`config.mk`:
```
export PLATFORM = asap7
export DESIGN_NAME = cdc_rr_arbiter
export DESIGN_NICKNAME = d
export VERILOG_FILES = /design/src/rtl/cdc_rr_arbiter.sv
export SDC_FILE = /design/constraint.sdc
export NUM_CORES = 1
export LEC_CHECK = 0
export ABC_AREA = 1
export BUFFER_PORTS_ARGS = -buffer_cell BUFx2_ASAP7_75t_R
export CORE_ASPECT_RATIO = 1.2
export CORE_MARGIN = 3
export CORE_UTILIZATION = 45
export CORNER = BC
export CTS_CLUSTER_DIAMETER = 40
export CTS_CLUSTER_SIZE = 14
export DETAILED_ROUTE_END_ITERATION = 7
export HOLD_SLACK_MARGIN = 5.0
export PLACE_DENSITY = 0.74
export SYNTH_ARGS = -nofsm -noshare
export SYNTH_HDL_FRONTEND = slang
export SYNTH_SLANG_ARGS = --single-unit
```
`constraint.sdc`:
```
# times in ps, capacitances in fF
create_clock -name clk_i -period 260 [get_ports clk_i]
set_input_delay 26 -clock clk_i [delete_from_list [all_inputs] [get_ports clk_i]]
set_output_delay 26 -clock clk_i [all_outputs]
set_load 1 [all_outputs]
```
`src/rtl/cdc_rr_arbiter.sv`:
```
// Round-robin arbiter feeding one 2-phase CDC source port from N requesters,
// with optional burst lock and a full-throughput registered {id, data} output stage.
module cdc_rr_arbiter #(
  parameter  int N         = 4,
  parameter  int DW        = 8,
  parameter  int MAX_BURST = 1,
  localparam int IDW       = $clog2(N)
) (
  input  logic              clk_i,
  input  logic              rst_ni,
  input  logic [N-1:0]      req_valid_i,
  input  logic [N*DW-1:0]   req_data_i,
  output logic [N-1:0]      req_ready_o,
  output logic              out_valid_o,
  output logic [IDW+DW-1:0] out_data_o,
  input  logic              out_ready_i,
  output logic [IDW-1:0]    owner_o
);

  localparam int CW = (MAX_BURST > 1) ? $clog2(MAX_BURST + 1) : 1;

  typedef enum logic {IDLE, LOCKED} state_t;

  state_t              state, state_nxt;
  logic [IDW-1:0]      rr_ptr, ptr_nxt;
  logic [CW-1:0]       burst_cnt, cnt_nxt;
  logic [IDW-1:0]      owner;
  logic [IDW-1:0]      scan_id, grant;
  logic                scan_found, grant_vld;
  logic                load, xfer;
  logic [N-1:0][DW-1:0] data_arr;

  assign data_arr = req_data_i;
  assign owner_o  = owner;

  // Ring arithmetic uses explicit compares so non-power-of-2 N wraps correctly.
  function automatic logic [IDW-1:0] ring_idx(input logic [IDW-1:0] base, input int ofs);
    int sum;
    sum = int'(base) + ofs;
    if (sum > N - 1) sum = sum - N;
    return IDW'(sum);
  endfunction

  function automatic logic [IDW-1:0] next_id(input logic [IDW-1:0] id);
    return (id == IDW'(N - 1)) ? '0 : id + 1'b1;
  endfunction

  always_comb begin
    scan_found = 1'b0;
    scan_id    = '0;
    for (int s = 0; s < N; s++) begin
      if (!scan_found && req_valid_i[ring_idx(rr_ptr, s)]) begin
        scan_found = 1'b1;
        scan_id    = ring_idx(rr_ptr, s);
      end
    end
  end

  always_comb begin
    grant     = scan_id;
    grant_vld = scan_found;
    if (state == LOCKED) begin
      grant     = owner;
      grant_vld = req_valid_i[owner];
    end
  end

  assign load = ~out_valid_o | out_ready_i;
  assign xfer = load & grant_vld;

  for (genvar k = 0; k < N; k++) begin : g_ready
    assign req_ready_o[k] = rst_ni & xfer & (grant == IDW'(k));
  end

  always_comb begin
    state_nxt = state;
    ptr_nxt   = rr_ptr;
    cnt_nxt   = burst_cnt;
    case (state)
      IDLE: begin
        if (xfer) begin
          if (MAX_BURST == 1) begin
            ptr_nxt = next_id(grant);
          end else begin
            state_nxt = LOCKED;
            cnt_nxt   = CW'(1);
          end
        end
      end
      LOCKED: begin
        // Owner dropping valid releases the lock; that cycle carries no beat.
        if (!req_valid_i[owner]) begin
          state_nxt = IDLE;
          ptr_nxt   = next_id(owner);
          cnt_nxt   = '0;
        end else if (xfer) begin
          if (burst_cnt == CW'(MAX_BURST - 1)) begin
            state_nxt = IDLE;
            ptr_nxt   = next_id(owner);
            cnt_nxt   = '0;
          end else begin
            cnt_nxt = burst_cnt + 1'b1;
          end
        end
      end
      default: state_nxt = IDLE;
    endcase
  end

  always_ff @(posedge clk_i or negedge rst_ni) begin
    if (!rst_ni) begin
      state     <= IDLE;
      rr_ptr    <= '0;
      burst_cnt <= '0;
    end else begin
      state     <= state_nxt;
      rr_ptr    <= ptr_nxt;
      burst_cnt <= cnt_nxt;
    end
  end

  always_ff @(posedge clk_i or negedge rst_ni) begin
    if (!rst_ni) begin
      out_valid_o <= 1'b0;
      out_data_o  <= '0;
      owner       <= '0;
    end else begin
      if (load) out_valid_o <= xfer;
      if (xfer) begin
        out_data_o <= {grant, data_arr[grant]};
        owner      <= grant;
      end
    end
  end

endmodule
```
==> metrics, run 1 <==
outcome finished, violations left; failing checks negative setup slack; Yosys warning count 1; Area Overhead vs Synth 36.5%; worst r2r path cells 17; RePlAce Congestion ~0.53; post-DP HPWL around 530 um; total global routing overflow 0; global-route wire length before repair between 900 and 1000 um; DR pass1 iterations 3; fin nets between 300 and 400; vias in the first global route 1965; initial core utilization 0.485; Clock Latency Late Sink ~32 ps; Slew headroom 0.788; H-tree Lvls 1; worst path required time between 200 and 250 ps; post-synthesis cell type count 26; Die Area approximately 180 sq um; WL/cell roughly 1.7 um; Die Span X between 10 and 15 um; TritonCTS Buffers 3; Crit-path slowest cell DFFASRHQNx1; Fin. Hold Viols 0; final slew viol count 0; # setup viols final 7; number of port buffers 55; GRT M4 Usage 0.0382; clock root cell BUFx2; CP Class reg -> out; MaxCap Viol Count 0; drt total wl 617 um; Global Route M2 Usage 0.0684; GR peak layer M3; First DRT Iteration DRCs 35; Slew @ Worst Pin between 60 and 70 ps; post-route cell area between 30 and 40 sq um; CTS tree built; core area about 50 sq um; Critical Path Sink Type output port; layout cell share with drive strength beyond 1 0.389; I/O pin count 56; sequential fraction of the synthesis area 0.218; # clock sinks 14; f_max 3630 MHz; GRT Total Usage 0.0421; CP max stage delay about 47 ps; critical path arrival around 250 ps; DIE HEIGHT between 10 and 15 um; drt drc 0; Vias roughly 2000; Tcrit/Tclk final 1.06; FILL cells roughly 310; hold path depth 3; Tmin final approximately 280 ps; cell chain of the critical path BUFx6f > XOR2x2 > OAI21x1 > NAND2x1 > AND3x1 > OAI21x1 > BUFx6f > NOR2x2 > AND3x1 > BUFx3; Cells after Synth between 200 and 250; Longest Clk Path Bufs 2; Final Skew approximately 2.5 ps; M3 GRT Util 0.0797; Crit Path Max Fanout 5; post-placement cell area 30.5 sq um; #FFs+latches synth 14; dpl ws -2.00 ps; Rows 28; RSZ-0062 raised after global routing true; post-synthesis cell area 24.4 sq um; Post-Layout Cell Count 362; HP Class in -> reg; min setup slack post-route -15.2 ps; Detail Route Antenna Nets 0; Startpoint Class flop; placed insts between 300 and 400; vias per cell between 5 and 6; Mapped Avg Cell Area around 0.11 sq um; Clock transition at path regs between 15 and 20 ps; # diodes 0; largest net degree at the start of global routing 19
[path summary, 6_finish.rpt]
check | start | to | slack [ps]
max | rr_ptr[0] | req_ready_o[3] | -15
min | req_data_i[29] | out_data_o[5] | 8
max reg2reg | rr_ptr[0] | out_data_o[2] | -7
min reg2reg | out_data_o[4] | out_data_o[4] | 48
max in group asynchronous | rst_ni | rr_ptr[1] | 236
min in group asynchronous | rst_ni | out_data_o[3] | 9
[routing by layer]
| layer | up-vias | routed length, um | part of all wire |
|---|---|---|---|
| M7 | - | 0 | 0 |
| M6 | 0 | 0 | 0 |
| M5 | 2 | 51 | 0.083 |
| M4 | 32 | 108 | 0.18 |
| M3 | 108 | 278 | 0.45 |
| M2 | 1036 | 178 | 0.29 |
| M1 | 830 | - | - |
[through the flow]
step	TNS, ps	hold WS [ps]	utilization
after floorplan	0	9.10	-
final	-75.2	8.38	0.663
after global routing	-141	6.64	0.663
after global placement	-0.0458	32.3	0.607
after detailed placement	-5.74	32.8	0.607
after CTS	-61.5	8.07	0.642
[cell usage after synthesis]
cell type	number	area, sq um
NAND2x1	61	5.34
INVx1	27	1.18
AOI21x1	24	2.80
NOR2x1	20	1.75
DFFASRHQNx1	14	5.31
NAND2x2	13	1.90
OAI21x1	13	1.52
AO21x1	8	0.700
AND3x1	4	0.350
BUFx3	4	0.350
AND4x1	3	0.306
BUFx2	3	0.219
NOR3x1	3	0.481
BUFx12f	2	0.525
INVx2	2	0.117
NOR2x2	2	0.292
OA21x2	2	0.204
AND2x2	1	0.0875
BUFx4f	1	0.117
BUFx6f	1	0.146
INVx4	1	0.0875
NAND3x1	1	0.160
OR2x2	1	0.0875
TIEHIx1	1	0.0437
XNOR2x2	1	0.160
XOR2x2	1	0.160
[area by class of cell]
class,count,area [sq um],area share
clock buffer,4,0.394,0.0118
tie,14,0.612,0.0184
tap,56,1.63,0.0491
timing repair buffer,86,7.33,0.220
inverter,30,1.43,0.0429
sequential,14,5.31,0.159
multi-input combinational,158,16.6,0.498
[cells in the final DEF (no fill, tap or decap), drive strengths merged, types with 2 or more instances in the layout]
master / n
AO21: 8
NAND2: 74
AOI21: 24
AND4: 3
AND3: 4
TIEHI: 14
NOR2: 22
OA21: 2
DFFASRHQN: 14
OAI21: 13
NOR3: 3
INV: 30
BUF: 90
[timing repair]
action / CTS / global route
pin swaps: 13 / 12
resized for setup: 10 / 11
cloned: 1 / 0
setup buffers: 11 / 6
hold endpoints to repair: 14 / 0
hold buffers: 1 / 0
setup endpoints to repair: 11 / 13
[state kept, by name (all words and copies together), names as in the netlist]
signal	flops
state	1
out_valid_o	1
out_data_o	10
rr_ptr	2
[critical path: cells and delay by family, from the launching register on]
kind,cells,cell delay (ps)
AO/OA/AOI/OAI,2,21
XOR/XNOR,1,31
buffers and inverters,3,51
flip-flops,1,47
AND/OR/NAND/NOR,4,65
[kinds of logic (layout without fill, tap and decap cells)]
kind of cell | Yosys count | in the layout | share of synthesized area
compound gates | 47 | 47 | 0.214
other cells | 1 | 14 | 0.00179
buf+inv | 41 | 120 | 0.112
flops | 14 | 14 | 0.218
simple gates | 109 | 109 | 0.441
xor+xnor | 2 | 2 | 0.0132
Power of run 1 is left out: the tool's default activity adds up to more than one toggle a clock period on the data nets, which glitch-free logic cannot reach.
==> run 2: changes to the inputs <==
PLACE_DENSITY = 0.79   (was 0.74)
SETUP_SLACK_MARGIN = 2.0   (was unset)
==> run 2 against run 1 <==
  * The run still ends with negative setup slack unresolved
  * Critical path type unchanged
  * Final cell count increased by 2.5%
  * Core utilization grew 1.7 points
  * Critical path depth increased by 2
  * Via count rose by 0.50%
  * Non-clock buffer count up 9
==> metrics, run 2 (synthesized netlist as in run 1, its figures left out) <==
final slew viol count 0 (unchanged); DR top layer M5; fin nets 355 (was 346); Tmin final 282 ps (was 275 ps); clock root cell BUFx2 (unchanged); Die Area 179 sq um (unchanged); DR pass1 iterations 4 (was 3); dpl ws 0.106 ps (was -2.00 ps); global-route wire length before repair 999 um (was 964 um); # clock sinks 14 (unchanged); Area Overhead vs Synth 40.1% (was 36.5%); DRT M2 WL 166 um (was 178 um); Longest Clk Path Bufs 2 (unchanged); post-route cell area 34.1 sq um (was 33.3 sq um); FILL cells 280 (was 306); Final Skew 2.10 ps (was 2.48 ps); post-DP HPWL 548 um (was 530 um); total global routing overflow 0 (unchanged); outcome finished, violations left (unchanged); HP Class in -> reg (unchanged); TritonCTS Buffers 3 (unchanged); WL/cell 1.75 um (was 1.70 um); number of port buffers 55 (unchanged); Slew headroom 0.809 (was 0.788); # setup viols final 7 (unchanged); initial core utilization 0.485 (unchanged); # diodes 0 (unchanged); core area 50.2 sq um (unchanged); MaxCap Viol Count 0 (unchanged); Setup TNS -81.8 ps (was -75.2 ps); M4 Wirelength 128 um (was 108 um); critical path arrival 256 ps (was 249 ps); Fin. Hold Viols 0 (unchanged); drt total wl 649 um (was 617 um); vias per cell 5.44 (was 5.55); min setup slack post-route -21.8 ps (was -15.2 ps); Largest Register out_data_o (unchanged); drt drc 0 (unchanged); f_max 3550 MHz (was 3630 MHz); M3 wire len 314 um (was 278 um); RePlAce Congestion 0.536 (was 0.529); Clock Latency Late Sink 32 ps (about the same); worst path required time 234 ps (about the same); post-placement cell area 31.2 sq um (was 30.5 sq um); Tcrit/Tclk final 1.08 (was 1.06); layout cell share with drive strength beyond 1 0.413 (was 0.389); Clock transition at path regs 19 ps (was 18 ps); Die Span X 12.7 um (unchanged); vias in the first global route 2038 (was 1965); Rows 28 (unchanged); DIE HEIGHT 14.1 um (unchanged); Startpoint Class flop (unchanged); CP Class reg -> out (unchanged); H-tree Lvls 1 (unchanged); Detail Route Antenna Nets 0 (unchanged); Largest regs out_data_o (10), rr_ptr (2) (unchanged); I/O pin count 56 (unchanged); Vias 2018 (was 2008); Slew @ Worst Pin 61.1 ps (was 67.9 ps); Final Util 0.680 (was 0.663); GRT Total Usage 0.0438 (was 0.0421); CTS tree built (unchanged); First DRT Iteration DRCs 60 (was 35); RSZ-0062 raised after global routing true (unchanged); Largest register FFs 10 (unchanged); failing checks negative setup slack (unchanged); Crit Path Max Fanout 6 (was 5); commonest non-fill, non-tap cells in the layout NAND2x1 (56), BUFx2 (56), BUFx3 (34) (was NAND2x1 (58), BUFx2 (56), INVx1 (27)); Critical Path Sink Type output port (unchanged); largest net degree at the start of global routing 19 (unchanged)
run 2: cell count changes in the layout (fill, tap and decap cells not counted):
cell | previous run | this run
BUFx3 | 25 | 34
INVx3 | 1 | 0
BUFx4f | 0 | 1
INVx2 | 1 | 2
NAND2x1 | 58 | 56
NAND2x2 | 16 | 18
BUFx6f | 7 | 6
run 2: repair_timing:
item / in CTS / in global routing
hold buffers: 1 / 0
gates resized for setup: 11 / 10
pin swaps: 11 / 10
cloned: 1 / 0
setup buffers: 17 / 6
hold endpoints to repair: 14 / 0
setup endpoints to repair: 8 / 12
run 2: per-layer routing:
metal,track usage,up-vias
M4,0.0446,32
M6,0,0
M3,0.0886,107
M2,0.0655,1031
M5,0.0171,0
M7,0,-
M1,-,848
run 2: final cells by class:
cell class,count,area (sq um),share of cell area
well taps,56,1.63,0.0478
flip-flops and latches,14,5.31,0.155
tie cells,14,0.612,0.0179
inverters,30,1.41,0.0414
repair buffers,95,8.09,0.237
multi-input cells,158,16.7,0.489
clock buffers,4,0.394,0.0115
run 2: final timing paths:
path	startpoint	slack (ps)	cells after the start	to
min in group asynchronous	rst_ni	7	2	out_data_o[3]
setup / recovery	rr_ptr[0]	-22	12	req_ready_o[2]
setup reg to reg	rr_ptr[0]	-2	15	out_data_o[7]
max in group asynchronous	rst_ni	235	2	rr_ptr[0]
hold reg to reg	out_data_o[4]	48	3	out_data_o[4]
hold / removal	req_data_i[28]	7	3	out_data_o[4]
run 2: metrics by stage:
step,instances,hold WS [ps]
6_report,371,6.99
5_1_grt,371,5.99
4_1_cts,369,6.57
3_5_place_dp,346,32.1
3_3_place_gp,346,32.1
2_1_floorplan,227,9.10
run 2: worst max-delay path, cell delays in order (launching register included):
cell	delay, ps
DFFASRHQNx1	48
BUFx6f	21
BUFx6f	14
OAI21x1	15
NOR2x1	16
NOR2x1	14
AOI21x1	9
NAND2x1	12
OAI21x1	11
BUFx3	18
INVx2	6
AND4x1	20
BUFx3	14
Power of run 2 is left out for the same reason.
==> run 3: changes to the inputs <==
CORE_ASPECT_RATIO = 0.9   (was 1.2)
==> run 3 against run 2 <==
  * The run still ends with negative setup slack unresolved
  * Non-clock buffer count decreased by 1
  * Setup slack got worse by 5.6 ps
  * First-iteration DRC count decreased by 35%
  * Fmax decreased by 1.9%
  * Clock skew increased by 0.92 ps
  * Final cell count decreased by 2.4%
  * Sequential share of layout area decreased by 0.15 points
  * Global-route usage increased by 0.27 points
==> metrics, run 3 (synthesized netlist as in run 1, its figures left out) <==
Clock transition at path regs 20 ps (was 19 ps); Final Skew 3.02 ps (was 2.10 ps); DIE HEIGHT 13.0 um (was 14.1 um); DR pass1 iterations 2 (was 4); worst r2r path cells 14 (was 15); H-tree Lvls 1 (unchanged); vias per cell 6.07 (was 5.44); hold path depth 3 (unchanged); failing checks negative setup slack (unchanged); Crit-path slowest cell DFFASRHQNx1 (unchanged); RePlAce Congestion 0.527 (was 0.536); Startpoint Class flop (unchanged); layout cell share with drive strength beyond 1 0.417 (was 0.413); final hold slack 8.18 ps (was 6.99 ps); Fin. Hold Viols 0 (unchanged); Longest Clk Path Bufs 2 (unchanged); Largest regs out_data_o (10), rr_ptr (2) (unchanged); critical path arrival 261 ps (was 256 ps); Crit Path Max Fanout 8 (was 6); Slew @ Worst Pin 70.2 ps (was 61.1 ps); commonest non-fill, non-tap cells in the layout BUFx2 (55), NAND2x1 (53), BUFx3 (28) (was NAND2x1 (56), BUFx2 (56), BUFx3 (34)); Largest register FFs 10 (unchanged); Vias 2197 (was 2018); clock root cell BUFx2 (unchanged); CP Class reg -> out (unchanged); GRT Total Usage 0.0465 (was 0.0438); HP Class in -> reg (unchanged); total global routing overflow 0 (unchanged); I/O pin count 56 (unchanged); initial core utilization 0.487 (was 0.485); TritonCTS Buffers 3 (unchanged); global-route wire length before repair 1060 um (was 999 um); Clock Latency Late Sink 32 ps (about the same); CP max stage delay 49 ps (was 48 ps); Rows 24 (was 28); Die Span X 13.8 um (was 12.7 um); min setup slack post-route -27.3 ps (was -21.8 ps); outcome finished, violations left (unchanged); Largest Register out_data_o (unchanged); cell chain of the critical path BUFx6f > INVx8 > NAND2x2 > AOI21x1 > NOR2x1 > BUFx3 > NAND2x2 > NAND2x1 > AOI21x1 > BUFx6f > AND4x1 > BUFx3 (was BUFx6f > BUFx6f > OAI21x1 > NOR2x1 > NOR2x1 > AOI21x1 > NAND2x1 > OAI21x1 > BUFx3 > INVx2 > AND4x1 > BUFx3); Area Overhead vs Synth 41.4% (was 40.1%); Slew headroom 0.781 (was 0.809); WL/cell 2.01 um (was 1.75 um); RSZ-0062 raised after global routing true (unchanged); # diodes 0 (unchanged); worst path required time 234 ps (about the same); # setup viols final 13 (was 7); Tmin final 287 ps (was 282 ps); vias in the first global route 2085 (was 2038); largest net degree at the start of global routing 19 (unchanged); post-DP HPWL 548 um (about the same); # clock sinks 14 (unchanged); f_max 3480 MHz (was 3550 MHz); Tcrit/Tclk final 1.11 (was 1.08); Critical Path Sink Type output port (unchanged); fin nets 354 (was 355); Detail Route Antenna Nets 0 (unchanged); number of port buffers 55 (unchanged); MaxCap Viol Count 0 (unchanged); drt total wl 729 um (was 649 um); core area 50.0 sq um (was 50.2 sq um); most common cell after layout, fill and taps aside BUFx2; drt drc 0 (unchanged); First DRT Iteration DRCs 39 (was 60); final slew viol count 0 (unchanged); CTS tree built (unchanged); Die Area 179 sq um (about the same)
## run 3: cell count changes in the layout (fill, tap and decap cells not counted), sizes merged
cell	delta
BUF	-1
## run 3: per-stage QoR
step	cells	setup TNS [ps]	area [sq um]	setup WS, ps	util
floorplan	227	0	24.9	5.22	-
finish	362	-222	34.5	-27.3	0.689
global route	362	-307	34.5	-34.0	0.689
CTS	356	-81.6	33.2	-22.0	0.663
detailed placement	331	0	30.3	2.38	0.606
global placement	331	0	30.3	3.84	0.606
## run 3: what timing repair did
action,in CTS,in global routing
endpoints found under the hold margin,14,0
hold buffers,1,0
resized for setup,18,14
setup buffers,19,5
pin swaps,14,14
gates cloned,1,1
setup endpoints to repair,7,13
## run 3: area by class of cell
cell class                      instances  area (sq um)
Clock buffer                            4         0.394
Fill cell                             237          15.6
Inverter                               30          1.44
Multi-Input combinational cell        158          16.8
Sequential cell                        14          5.31
Tap cell                               48          1.40
Tie cell                               14         0.612
Timing Repair Buffer                   94          8.51
## run 3: final timing paths
check / slack [ps] / from / to
setup reg to reg: -18 / rr_ptr[0] / out_data_o[4]
setup / recovery: -27 / rr_ptr[0] / req_ready_o[2]
min in group asynchronous: 9 / rst_ni / out_data_o[6]
hold reg to reg: 49 / out_data_o[5] / out_data_o[5]
hold / removal: 8 / req_data_i[29] / out_data_o[5]
max in group asynchronous: 236 / rst_ni / out_data_o[2]
## run 3: worst max-delay path: cells and delay by family (launching register included)
kind / cells / cell delay (ps)
flops: 1 / 49
simple gates: 5 / 66
buf+inv: 5 / 80
compound gates: 2 / 27
## run 3: metal layers
metal,track usage,wire (um)
M5,0.0315,69
M3,0.0863,335
M4,0.0293,123
M6,0,0
M7,0,0
M2,0.0827,201
Power of run 3 is left out for the same reason.
